<file path="config.mk">
export PLATFORM = ihp-sg13g2
export DESIGN_NAME = writeback_unit
export DESIGN_NICKNAME = d
export VERILOG_FILES = /design/src/rtl/wb_pkg.sv /design/src/rtl/vector_load_sequencer.sv /design/src/rtl/writeback_unit.sv
export SDC_FILE = /design/constraint.sdc
export NUM_CORES = 1
export LEC_CHECK = 0
export BUFFER_PORTS_ARGS = -buffer_cell sg13g2_buf_2
export CAP_MARGIN = 30
export CORE_MARGIN = 20
export CORE_UTILIZATION = 55
export DETAILED_ROUTE_END_ITERATION = 16
export PLACE_DENSITY = 0.82
export REMOVE_ABC_BUFFERS = 1
export SLEW_MARGIN = 20
export SYNTH_ARGS = -nofsm -noshare
export SYNTH_HDL_FRONTEND = slang
export SYNTH_SLANG_ARGS = --single-unit
</file>
<file path="constraint.sdc">
create_clock -name clk -period 4 [get_ports clk]
set_input_delay 0.8 -clock clk [delete_from_list [all_inputs] [get_ports clk]]
set_output_delay 0.8 -clock clk [all_outputs]
set_load 0.05 [all_outputs]
</file>
<file path="src/rtl/wb_pkg.sv">
// Shared types and constants for the memory-to-writeback stage.
//   wb_state_t : writeback FSM states
//   vec_t      : four 16-bit lanes, lane 0 in the least significant bits
package wb_pkg;

    localparam int unsigned LANES       = 4;
    localparam int unsigned LANE_W      = 16;
    localparam int unsigned LANE_STRIDE = 2;
    localparam int unsigned CNT_W       = $clog2(LANES) + 1;   // holds 0..LANES
    localparam int unsigned LANE_IDX_W  = $clog2(LANES);

    typedef enum logic [1:0] {
        IDLE   = 2'd0,
        LOAD   = 2'd1,
        COMMIT = 2'd2
    } wb_state_t;

    typedef logic [LANES-1:0][LANE_W-1:0] vec_t;

endpackage

</file>
<file path="src/rtl/vector_load_sequencer.sv">
// Issues the four lane reads of a vector load and assembles the responses.
//   start      : capture base and clear counters/lane buffer
//   base       : byte address of lane 0
//   busy       : a load is in progress (requests/responses are honoured)
//   done       : the final lane response is arriving this cycle
//   lanes      : lane buffer including any response arriving this cycle
//   mem_*      : lane read port; responses return in request order
module vector_load_sequencer
    import wb_pkg::*;
#(
    parameter int unsigned WIDTH = 64
) (
    input  logic              clk,
    input  logic              reset,
    input  logic              start,
    input  logic [WIDTH-1:0]  base,
    input  logic              busy,
    output logic              done,
    output vec_t              lanes,
    output logic              mem_req,
    output logic [WIDTH-1:0]  mem_addr,
    input  logic              mem_ready,
    input  logic [LANE_W-1:0] mem_rdata,
    input  logic              mem_rvalid
);

    logic [WIDTH-1:0] base_q;
    logic [CNT_W-1:0] req_cnt;
    logic [CNT_W-1:0] rsp_cnt;
    vec_t             lane_q;
    vec_t             lane_d;
    logic             rsp_take;

    // Address is forced to zero outside a load so the port idles at a known value.
    assign mem_req  = busy && (req_cnt < CNT_W'(LANES));
    assign mem_addr = busy ? (base_q + WIDTH'(LANE_STRIDE) * WIDTH'(req_cnt)) : '0;

    // Responses beyond the fourth, or outside a load, are dropped.
    assign rsp_take = busy && mem_rvalid && (rsp_cnt < CNT_W'(LANES));
    assign done     = rsp_take && (rsp_cnt == CNT_W'(LANES - 1));

    // Merge the arriving lane so the final lane is visible in the done cycle.
    always_comb begin
        lane_d = lane_q;
        if (rsp_take) begin
            lane_d[rsp_cnt[LANE_IDX_W-1:0]] = mem_rdata;
        end
    end

    assign lanes = lane_d;

    // Counter and lane buffer state.
    always_ff @(posedge clk) begin
        if (reset) begin
            base_q  <= '0;
            req_cnt <= '0;
            rsp_cnt <= '0;
            lane_q  <= '0;
        end else if (start) begin
            base_q  <= base;
            req_cnt <= '0;
            rsp_cnt <= '0;
            lane_q  <= '0;
        end else begin
            if (mem_req && mem_ready) begin
                req_cnt <= req_cnt + CNT_W'(1);
            end
            if (rsp_take) begin
                rsp_cnt <= rsp_cnt + CNT_W'(1);
            end
            lane_q <= lane_d;
        end
    end

endmodule

</file>
<file path="src/rtl/writeback_unit.sv">
// Memory-to-writeback stage: registers scalar results into the W stage and
// sequences vector loads (four lane reads) into a single vector write.
//   ValidM..VectorResultM : M-stage instruction
//   mem_*                 : lane read port to data memory
//   StallM                : holds the M stage while a vector load is in flight
//   *W                    : register-file write side (all registered)
module writeback_unit
    import wb_pkg::*;
#(
    parameter int unsigned WIDTH = 64
) (
    input  logic              clk,
    input  logic              reset,
    input  logic              ValidM,
    input  logic              RegWriteM,
    input  logic              MemToRegM,
    input  logic              VectorLoadM,
    input  logic              VectorRegWriteM,
    input  logic [4:0]        WA3M,
    input  logic [WIDTH-1:0]  ResultM,
    input  vec_t              VectorResultM,
    output logic              mem_req,
    output logic [WIDTH-1:0]  mem_addr,
    input  logic              mem_ready,
    input  logic [LANE_W-1:0] mem_rdata,
    input  logic              mem_rvalid,
    output logic              StallM,
    output logic              RegWriteW,
    output logic              MemToRegW,
    output logic              VectorRegWriteW,
    output logic [4:0]        WA3W,
    output logic [WIDTH-1:0]  ResultW,
    output vec_t              VectorResultW
);

    wb_state_t        state_q;
    wb_state_t        state_d;
    logic             accept;
    logic             start;
    logic             done;
    vec_t             lanes;
    logic [4:0]       wa3_load_q;
    logic [4:0]       wa3_load_d;
    logic             rw_d;
    logic             mtr_d;
    logic             vrw_d;
    logic [4:0]       wa3_d;
    logic [WIDTH-1:0] res_d;
    vec_t             vec_d;

    vector_load_sequencer #(.WIDTH(WIDTH)) u_seq (
        .clk        (clk),
        .reset      (reset),
        .start      (start),
        .base       (ResultM),
        .busy       (state_q == LOAD),
        .done       (done),
        .lanes      (lanes),
        .mem_req    (mem_req),
        .mem_addr   (mem_addr),
        .mem_ready  (mem_ready),
        .mem_rdata  (mem_rdata),
        .mem_rvalid (mem_rvalid)
    );

    assign accept = ValidM && !StallM;

    // Next state and next W-stage values; data fields hold when not written.
    always_comb begin
        state_d    = IDLE;
        start      = 1'b0;
        wa3_load_d = wa3_load_q;
        rw_d       = 1'b0;
        mtr_d      = 1'b0;
        vrw_d      = 1'b0;
        wa3_d      = WA3W;
        res_d      = ResultW;
        vec_d      = VectorResultW;
        case (state_q)
            LOAD: begin
                state_d = LOAD;
                if (done) begin
                    state_d = COMMIT;
                    vrw_d   = 1'b1;
                    wa3_d   = wa3_load_q;
                    vec_d   = lanes;
                end
            end
            default: begin
                if (accept && VectorLoadM) begin
                    state_d    = LOAD;
                    start      = 1'b1;
                    wa3_load_d = WA3M;
                end else if (accept) begin
                    rw_d  = RegWriteM;
                    mtr_d = MemToRegM;
                    vrw_d = VectorRegWriteM;
                    wa3_d = WA3M;
                    res_d = ResultM;
                    vec_d = VectorResultM;
                end
            end
        endcase
    end

    // State, stall and W-stage registers.
    always_ff @(posedge clk) begin
        if (reset) begin
            state_q         <= IDLE;
            StallM          <= 1'b0;
            wa3_load_q      <= '0;
            RegWriteW       <= 1'b0;
            MemToRegW       <= 1'b0;
            VectorRegWriteW <= 1'b0;
            WA3W            <= '0;
            ResultW         <= '0;
            VectorResultW   <= '0;
        end else begin
            state_q         <= state_d;
            StallM          <= (state_d == LOAD);
            wa3_load_q      <= wa3_load_d;
            RegWriteW       <= rw_d;
            MemToRegW       <= mtr_d;
            VectorRegWriteW <= vrw_d;
            WA3W            <= wa3_d;
            ResultW         <= res_d;
            VectorResultW   <= vec_d;
        end
    end

endmodule

</file>
Word-level counts from Yosys, hierarchy flattened --
Cells that the tools add are included.
Word-level totals: bits of input ports 158, register bits after elaboration 278, output and inout bits 202, logic and storage cells 71
Operators by class: order comparisons 4, mux-type cells 22, bitwise logic cells 3, add/subtract/negate cells 3, reductions and logical operators 15, equal/unequal tests 5
Operators with widths (count):
- 64-bit two-way mux | 6
- 64-bit by 4-bit adder with 64-bit output | 1
- 64-bit bitwise mux | 1
- 16-bit demux with 2-bit select | 1
- 5-bit two-way mux | 4
- 16-bit two-way mux | 1
- 1-bit logical AND | 8
- 1-bit two-way mux | 7
- 3-bit by 1-bit adder with 3-bit output, second input constant | 2
- 3-bit less-than comparator, second input constant | 2
- 3-bit AND reduction | 2
- 2-bit by 1-bit == test with 1-bit output, second input constant | 2
- 2-bit two-way mux | 2
- 4-bit OR reduction | 1
- 3-bit by 2-bit == test with 1-bit output, second input constant | 1
- 2-bit by 3-bit less-than comparator with 1-bit output, second input constant | 1
- 1-bit NOT | 3
- 2-bit by 1-bit >= comparator with 1-bit output, second input constant | 1
- 2-bit by 1-bit != test with 1-bit output, second input constant | 1
- 2-bit != test, second input constant | 1
- 2-bit AND reduction | 1
- 2-bit nonzero test | 1
- 2-bit OR reduction | 1
- 1-bit zero test | 1

Longest topological paths before layout --
Gate-level depths: netlist of run 1.
depth in word-level cells 8, mapped depth 9, mapped depth without buffers 5

Hierarchy --
Synthesis of run 1 repeated with hierarchy kept, for this count alone.
Second synthesis, totals: cell total of the unflattened synthesis 1600, area total of the unflattened synthesis 27114.3 um^2
Modules (own cells, without submodules):
- vector_load_sequencer | area each 14549.6 um^2, instances 1, cells each 897
- writeback_unit | area each 12564.6 um^2, instances 1, cells each 703

Worst setup path before layout of run 1 --
Ideal clock, no wire load.
path kind register to output, start point register u_seq.base_q[7], end point output mem_addr[34], setup slack 1.801 ns, stages on the path, launching flop included 8, arrival time 1.399 ns, path buffers 2, cells stage by stage dfrbpq_1 > nand4_1 > buf_2 > or4_1 > buf_4 > nor4_2 > nor2b_1 > mux2_1
On the way: word-level cells in the longest chain between the ends 2
RTL lines:
- start: declaration | RTL line vector_load_sequencer.sv:27 | logic [WIDTH-1:0] base_q;
- start signal: assignment | RTL line vector_load_sequencer.sv:60 | base_q <= base;
- 64-bit by 4-bit adder with 64-bit output | RTL line vector_load_sequencer.sv:36 | assign mem_addr = busy ? (base_q + WIDTH'(LANE_STRIDE) * WIDTH'(req_cnt)) : '0;
- 64-bit two-way mux | RTL line vector_load_sequencer.sv:36
- end: declaration | RTL line writeback_unit.sv:23 | output logic [WIDTH-1:0] mem_addr,
Every way passes these cells.

Final worst setup path of run 1 --
start point register u_seq.base_q[7], end point output mem_addr[61]
Same word-level chain as after synthesis.

==> reports/results.ini, run 1 <==
[floorplan]
die-area_um2=65470
die_y_um=255.9
io_pins=360
tap_cells=0
core_um2=45620
placement_rows=56
start_util=0.5618
die_x_um=255.9

[cells_and_area]
area_growth_syn_to_layout_pct=28.30
layout_commonest_cell=buf_2
n_antenna_cell=0
utilization=0.7208
fin_area_um2=32890
nets=2429
nFillCells=2098
drive_above_1_share=0.1824
layout_common_cells=360 x buf_2, 341 x nand2_1, 277 x dfrbpq_1, 277 x tiehi, 155 x buf_1

[cts]
cts-resized-gates=0
cts_inserted_buffers=44
cts_buffer_depth=3
post-cts-setup-buffers=0
cts_tree=built
postCtsHoldBufs=0
htreeDepth=3
clk_latency_ns=0.30
clockRootBuffer=buf_8
path_clk_slew_ns=0.02
cts_sinks=277

[placement]
io_buffers=359
post-dp-hpwl_um=50940
placedInstanceArea_um2=30840
place_ws_ns=1.078
gp_congestion=0.5997

[setup_path]
crit_path_max_fanout=7
crit_arrival_ns=2.47
end_kind=primary output
critPathKind=flop to primary output
cp.required_ns=3.20
start_kind=flop

[timing]
rsz0062_at_grt=no
slew_violations=0
hold_viol=0
clock.fmax_mhz=306.2
worst-slew-pin-transition_ns=0.8160
relSlewSlack=0.6746
setup_viol=0
fin_skew_ns=0.005694
timing.hold.ws_ns=0.2763
fin_crit_ns=3.266
fanout_violations=0
setup_slack_ns=0.7338
min_period_over_period=0.8166

[global_routing]
grt_pass1_vias=13110
antenna_found_initial=0
grt-ovfl-total=0
grt_max_degree=9
grt_first_pass_wirelength_um=93720
track_usage=0.1225

[detailed_routing]
via_per_inst=5.636
detail_route.wl_per_cell_um=27.56
vias=12820
drt_pre_antenna_iters=5
drt.antenna.violating_nets=0
drtIter0Drc=700
routed_wl_um=62700
drc=0

[run_status]
outcome=completed

[power]
finalPower_mw=6.964
vdd_ir_drop_max_mv=4.072
power.leakage_nw=992.1
power_density_nw_per_um2=211.8

[yosys]
yosysUniqueCellTypes=32
ys_seq_area_frac=0.5294
ys_ff_latch=277
syn_area_um2=25630
avgSynthCellArea_um2=16.26
netlist_instances=1576
ys.warnings.count=1

[flow_run]
drv_cap=0

[min_path]
hold_path_class=flop to flop

-- cell usage after synthesis --
| master | number | area [µm²] |
|---|---|---|
| a21o_1 | 1 | 12.70 |
| a21oi_1 | 154 | 1397 |
| a21oi_2 | 1 | 14.52 |
| a221oi_1 | 6 | 87.09 |
| a22oi_1 | 1 | 10.85 |
| and2_1 | 51 | 462.7 |
| and3_1 | 3 | 38.10 |
| and4_1 | 2 | 29.03 |
| buf_1 | 114 | 827.4 |
| buf_2 | 18 | 163.3 |
| buf_4 | 4 | 58.06 |
| buf_8 | 6 | 141.5 |
| dfrbpq_1 | 277 | 13570 |
| inv_1 | 21 | 114.3 |
| mux2_1 | 92 | 1669 |
| nand2_1 | 341 | 2475 |
| nand2b_1 | 7 | 63.50 |
| nand3_1 | 17 | 154.2 |
| nand3b_1 | 17 | 215.9 |
| nand4_1 | 14 | 152.4 |
| nor2_1 | 134 | 972.5 |
| nor2b_1 | 71 | 644.1 |
| nor3_1 | 22 | 199.6 |
| nor4_1 | 31 | 337.5 |
| nor4_2 | 4 | 87.09 |
| o21ai_1 | 122 | 1107 |
| or2_1 | 3 | 27.22 |
| or3_1 | 1 | 12.70 |
| or4_1 | 6 | 87.09 |
| tiehi | 1 | 7.258 |
| xnor2_1 | 31 | 450.0 |
| xor2_1 | 3 | 43.55 |
-- area by class of cell --
cell class                      instances  area (µm²)  area share
Tie cell                              277        2010     0.06113
Sequential cell                       277       13570      0.4126
Inverter                               21       114.3    0.003476
Multi-Input combinational cell       1135       10750      0.3269
Clock buffer                           50        2050     0.06234
Timing Repair Buffer                  515        4391      0.1335
-- power breakdown --
part | total [mW] | internal, mW | switching, mW
sequential | 3.93 | 3.89 | 0.0481
clock | 2.47 | 1.63 | 0.839
combinational | 0.561 | 0.172 | 0.389
-- cell families after synthesis --
group | synth area share
buf+inv | 0.05090
simple gates | 0.2325
xor+xnor | 0.01925
flops | 0.5294
other cells | 0.0002831
mux | 0.06512
compound gates | 0.1026
-- layer usage --
metal,part of all wire,track usage,wire length (µm),vias up
Metal2,0.52,0.3040,32390,5912
Metal5,0.00045,0,28,-
Metal3,0.45,0.1944,28190,333
Metal4,0.033,0.003671,2096,9
Metal1,-,-,-,6567
-- state kept, by name, summed over array words and instances, names as in the netlist --
signal           cells
MemToRegW            1
RegWriteW            1
ResultW             64
VectorRegWriteW      1
VectorResultW       64
WA3W                 5
state_q              2
u_seq.base_q        64
u_seq.lane_q        64
u_seq.req_cnt        3
u_seq.rsp_cnt        3
wa3_load_q           5
-- critical path, cell delays in order (launching register included) --
cell and delay [ns]:
dfrbpq_1 0.21, nand4_1 0.35, nor4_1 0.30, nand4_1 0.43
buf_1 0.20, buf_1 0.14, nor4_1 0.18, mux2_1 0.21
buf_2 0.14
-- per-stage QoR --
step                      TNS, ns  std cells
final                           0       2275
after floorplan            -17.42       1710
after CTS                       0       2275
after global routing            0       2275
after detailed placement        0       2225
after global placement          0       2225
-- path summary, 6_finish.rpt --
kind / startpoint / endpoint / slack (ns) / cells past startpoint
max: u_seq.base_q[7]$_SDFFE_PP0P_ / mem_addr[61] / 0.73 / 8
max reg2reg: state_q[0]$_SDFF_PP0_ / VectorResultW[39]$_SDFFE_PP0P_ / 1.94 / 7
min: VectorResultW[20]$_SDFFE_PP0P_ / VectorResultW[20]$_SDFFE_PP0P_ / 0.28 / 2
min reg2reg: VectorResultW[20]$_SDFFE_PP0P_ / VectorResultW[20]$_SDFFE_PP0P_ / 0.28 / 2
No activity file was read; power rests on OpenSTA's default activity.
==> inputs of run 2 (changes only) <==
Clock period 4 ns to 3.4 ns, I/O delays scaled along.
==> run 2 against run 1 <==
Critical path depth is 1 higher. Final cell count is 0.35% higher. Die area unchanged. Non-clock buffer count increased by 8. Clock-buffer cell count stayed put. Sequential share of layout area decreased by 0.10 points. Via count rose by 1.3%. Wire length is 1.1% higher. Power rose by 18%. Utilization increased by 0.18 points. Combinational power rose by 19%. Critical path type unchanged. Critical endpoint is now mem_addr[45]. Largest cell class unchanged. Largest power group unchanged.
==> reports/results.ini, run 2 (synthesis gave the netlist of run 1 again) <==
[detailed_routing]
vias=12990  ; +1.3%
drtIter0Drc=728  ; +4.0%
drc=0  ; unchanged
detail_route.wl_per_cell_um=27.77  ; +0.76%
drt_pre_antenna_iters=4  ; -1
via_per_inst=5.688  ; +0.93%
routed_wl_um=63400  ; +1.1%
drt.antenna.violating_nets=0  ; unchanged

[placement]
post-dp-hpwl_um=50850  ; -0.18%
dp_cells=2233  ; +0.36%
io_buffers=359  ; unchanged
gp_congestion=0.5980  ; -0.28%

[timing]
worst-slew-pin-transition_ns=0.9403  ; +0.1242 ns
setup_viol=0  ; unchanged
relSlewSlack=0.6250  ; -0.04955
rsz0062_at_grt=no
min_period_over_period=0.9014
setup_tns_ns=0  ; unchanged
fin_skew_ns=0.01162  ; +0.005928 ns
fanout_violations=0  ; unchanged
hold_viol=0  ; unchanged
clock.fmax_mhz=326.3
fin_crit_ns=3.065
slew_violations=0  ; unchanged

[cts]
postCtsHoldBufs=0  ; unchanged
path_clk_slew_ns=0.03  ; about the same
cts_inserted_buffers=44  ; unchanged
post-cts-setup-buffers=0  ; unchanged
cts_sinks=277  ; unchanged
cts-resized-gates=0  ; unchanged
htreeDepth=3  ; unchanged
cts_buffer_depth=3  ; unchanged
cts_tree=built
clockRootBuffer=buf_8
clk_latency_ns=0.31  ; about the same

[setup_path]
start_kind=flop
critPathLaunch=u_seq.base_q[5]$_SDFFE_PP0P_
cp.required_ns=2.72  ; -0.48 ns
reg2reg_depth=8  ; +1
regToRegStartpoint=state_q[0]$_SDFF_PP0_
end_kind=primary output
crit_path_max_fanout=8  ; +1
critPathKind=flop to primary output
crit_arrival_ns=2.38  ; -0.09 ns

[floorplan]
die-area_um2=65470  ; unchanged
core_um2=45620  ; unchanged
start_util=0.5618  ; unchanged
tap_cells=0  ; unchanged
placement_rows=56  ; unchanged
io_pins=360  ; unchanged
die_x_um=255.9  ; unchanged
die_y_um=255.9  ; unchanged

[min_path]
hold_path_class=flop to flop
hold_start=VectorResultW[33]$_SDFFE_PP0P_
whs_path_depth=2  ; unchanged

[power]
vdd_ir_drop_max_mv=5.264  ; +29%
power_density_nw_per_um2=248.6  ; +17%
finalPower_mw=8.194  ; +18%
power.leakage_nw=982.0  ; -1.0%

[cells_and_area]
area_growth_syn_to_layout_pct=28.62
utilization=0.7226  ; +0.001790
drive_above_1_share=0.1840  ; +0.001551
finalNonFillerCells=2283  ; +0.35%
layout_common_cells=364 x buf_2, 341 x nand2_1, 277 x dfrbpq_1, 277 x tiehi, 158 x buf_1
nets=2437  ; +0.33%
layout_commonest_cell=buf_2
n_antenna_cell=0  ; unchanged

[global_routing]
grt_pass1_vias=13040  ; -0.50%
grt-ovfl-total=0  ; unchanged
grt_first_pass_wirelength_um=94330  ; +0.65%
antenna_found_initial=0  ; unchanged
track_usage=0.1238  ; +0.001321
grt_max_degree=9  ; unchanged

[flow_run]
drv_cap=0  ; unchanged

[run_status]
outcome=completed

-- run 2: cell count changes in the layout (fill, tap and decap cells not counted) --
cell   change
buf_2      +4
buf_1      +3
buf_8      +1
-- run 2: layout make-up --
cell class | instances | area [µm²]
Fill cell | 2133 | 12650
Clock buffer | 50 | 2050
Inverter | 21 | 114.3
Timing Repair Buffer | 523 | 4473
Multi-Input combinational cell | 1135 | 10750
Tie cell | 277 | 2010
Sequential cell | 277 | 13570
-- run 2: report_power, final --
group	internal [mW]	switching [mW]
sequential	4.57	0.0589
combinational	0.206	0.459
clock	1.92	0.981
total	6.69	1.50
-- run 2: final timing paths --
check                                                      end  slack, ns
worst max-delay path                              mem_addr[45]       0.34
worst min-delay path            VectorResultW[33]$_SDFFE_PP0P_       0.28
worst max register to register  VectorResultW[12]$_SDFFE_PP0P_       1.23
worst min register to register  VectorResultW[33]$_SDFFE_PP0P_       0.28
-- run 2: critical path, cell delays in order (launching register included) --
cell and delay (ns):
dfrbpq_1 0.22, nand4_1 0.33, nor4_1 0.31, nand4_1 0.15, buf_1 0.20, buf_1 0.17, buf_1 0.17, nor3_1 0.17
mux2_1 0.21, buf_2 0.15
-- run 2: stage by stage --
step,hold slack (ns),setup slack (ns),instance area [µm²]
after floorplan,0.2701,-0.9305,26440
after CTS,0.2838,0.3488,32970
after global routing,0.2975,0.1753,32970
after detailed placement,0.2748,0.6952,30920
after global placement,0.2705,0.7738,30920
final,0.2827,0.3353,32970
-- run 2: metal layers --
metal,global-route usage,wire (µm)
Metal2,0.3092,32780
Metal3,0.1962,28450
Metal4,0.002136,2154
Metal5,0,11
==> inputs of run 3 (changes only) <==
Settings changed: CORE_UTILIZATION 55 to 50, PLACE_DENSITY 0.82 to 0.78.
Clock period 3.4 ns to 2.6 ns, I/O delays scaled along.
==> run 3 against run 2 <==
Global-route usage down 1.1 points. Clock skew is 0.0034 ns lower. Die area increased by 8.4%. Cell area grew 0.86%. Utilization is 6.3 points lower. Setup slack worse by 0.24 ns. Final cell count grew 1.1%. First-iteration DRC count fell by 6.2%. Sequential power rose by 31%. Clock-buffer cell count is the same. Sequential share of layout area down 0.35 points.
==> reports/results.ini, run 3 (synthesis gave the netlist of run 1 again) <==
[run_status]
outcome=completed

[timing]
fanout_violations=0  ; unchanged
setup_slack_ns=0.09485  ; -0.2405 ns
timing.hold.ws_ns=0.2813  ; -0.001376 ns
worst-slew-pin-transition_ns=0.5170  ; -0.4232 ns
min_period_over_period=0.9635
fin_skew_ns=0.008268  ; -0.003355 ns
slew_violations=0  ; unchanged
setup_viol=0  ; unchanged
fin_crit_ns=2.505
hold_viol=0  ; unchanged
relSlewSlack=0.7938  ; +0.1688
setup_tns_ns=0  ; unchanged
clock.fmax_mhz=399.2

[cells_and_area]
seqCellArea_um2=13570  ; unchanged
nFillCells=2534  ; +19%
finalNonFillerCells=2309  ; +1.1%
utilization=0.6595  ; -0.06313
drive_above_1_share=0.1893  ; +0.005291
n_antenna_cell=0  ; unchanged
multi_input_area_um2=10830  ; +0.71%
layout_commonest_cell=buf_2
layout_common_cells=372 x buf_2, 341 x nand2_1, 277 x dfrbpq_1, 277 x tiehi, 174 x buf_1
area_growth_syn_to_layout_pct=29.73
nets=2463  ; +1.1%

[power]
clockPowerShare=0.355  ; about the same
vdd_ir_drop_max_mv=9.718  ; +85%
p_seq_frac=0.564  ; about the same
power.leakage_nw=1254  ; +28%
power_density_nw_per_um2=322.6  ; +30%
combPwrFrac=0.081  ; about the same
switching_share=0.1837  ; +0.0007785
p_int_mw=8.755  ; +31%
power.switching_mw=1.970  ; +31%

[global_routing]
antenna_found_initial=0  ; unchanged
grt-ovfl-total=0  ; unchanged
track_usage=0.1124  ; -0.01137
grt_pass1_vias=13240  ; +1.5%
grt_first_pass_wirelength_um=94360  ; about the same
grt_max_degree=9  ; unchanged

[min_path]
whs_path_depth=2  ; unchanged
hold_path_class=flop to flop

[floorplan]
io_pins=360  ; unchanged
start_util=0.5084  ; -0.05348
die-area_um2=70980  ; +8.4%
core_um2=50420  ; +11%
die_x_um=266.4  ; +4.1%
die_y_um=266.4  ; +4.1%
placement_rows=59  ; +5.4%
tap_cells=0  ; unchanged

[detailed_routing]
detail_route.wl_per_cell_um=27.21  ; -2.0%
via_per_inst=5.505  ; -3.2%
vias=12710  ; -2.1%
drt_pre_antenna_iters=5  ; +1
drtIter0Drc=683  ; -6.2%
routed_wl_um=62820  ; -0.92%
drc=0  ; unchanged
drt.antenna.violating_nets=0  ; unchanged

[setup_path]
crit_path_max_fanout=7  ; -1
cp.required_ns=2.08  ; -0.64 ns
reg2reg_depth=8  ; unchanged
crit_arrival_ns=1.99  ; -0.39 ns
start_kind=flop
end_kind=primary output
rrSetupSlack_ns=0.72  ; -0.51 ns
critPathKind=flop to primary output

[placement]
place_ws_ns=0.2829  ; -0.4122 ns
gp_congestion=0.6153  ; +2.9%
dp_cells=2248  ; +0.67%
post-dp-hpwl_um=51040  ; +0.38%
io_buffers=359  ; unchanged

[cts]
cts_buffer_depth=3  ; unchanged
cts_tree=built
path_clk_slew_ns=0.03  ; about the same
cts_inserted_buffers=44  ; unchanged
htreeDepth=3  ; unchanged
cts_sinks=277  ; unchanged
clk_latency_ns=0.31  ; about the same
clockRootBuffer=buf_8

[flow_run]
drv_cap=0  ; unchanged

[run 3: timing repair]
item                                    CTS  global route
setup buffers                             0            11
hold buffers                              0             0
resized for setup                         2             9
pin swaps                                 0             7
endpoints found under the setup margin    8            23
[run 3: critical path, cell delays in order, from the launching register on]
cell and delay, ns:
dfrbpq_1 0.22, nand4_1 0.14, buf_2 0.13, nor4_1 0.23
nand4_1 0.18, buf_4 0.15, buf_1 0.14, nor3_1 0.15
mux2_1 0.20, buf_2 0.14
[run 3: cell type report]
cell class / instances / share of cell area
repair buffers: 549 / 0.1408
multi-input cells: 1135 / 0.3256
clock buffers: 50 / 0.06166
tie cells: 277 / 0.06046
inverters: 21 / 0.003438
flip-flops and latches: 277 / 0.4081
[run 3: per-stage QoR]
stage	power [mW]	cell area, µm²
6_report	10.73	33250
5_1_grt	10.98	33250
4_1_cts	10.74	33080
3_5_place_dp	6.953	31020
3_3_place_gp	6.934	31020
2_1_floorplan	6.589	26440
[run 3: per-layer routing]
layer | track usage | wire (µm) | up-vias
Metal4 | 0.003017 | 1717 | 0
Metal5 | 0 | 0 | -
Metal3 | 0.1855 | 29050 | 265
Metal2 | 0.2700 | 32050 | 5792
Metal1 | - | - | 6654
[run 3: power groups by stage]
| stage | Clock [mW] | Sequential, mW | Combinational [mW] |
|---|---|---|---|
| floorplan | 0 | 6.24 | 0.345 |
| finish | 3.81 | 6.05 | 0.870 |
| CTS | 3.83 | 6.05 | 0.862 |
| global route | 3.98 | 6.06 | 0.945 |
| detailed placement | 0 | 6.10 | 0.857 |
| global placement | 0 | 6.09 | 0.846 |
[run 3: final timing paths]
path	from	endpoint
max	u_seq.base_q[24]$_SDFFE_PP0P_	mem_addr[45]
min	VectorResultW[27]$_SDFFE_PP0P_	VectorResultW[27]$_SDFFE_PP0P_
max reg2reg	state_q[0]$_SDFF_PP0_	VectorResultW[5]$_SDFFE_PP0P_
min reg2reg	VectorResultW[27]$_SDFFE_PP0P_	VectorResultW[27]$_SDFFE_PP0P_
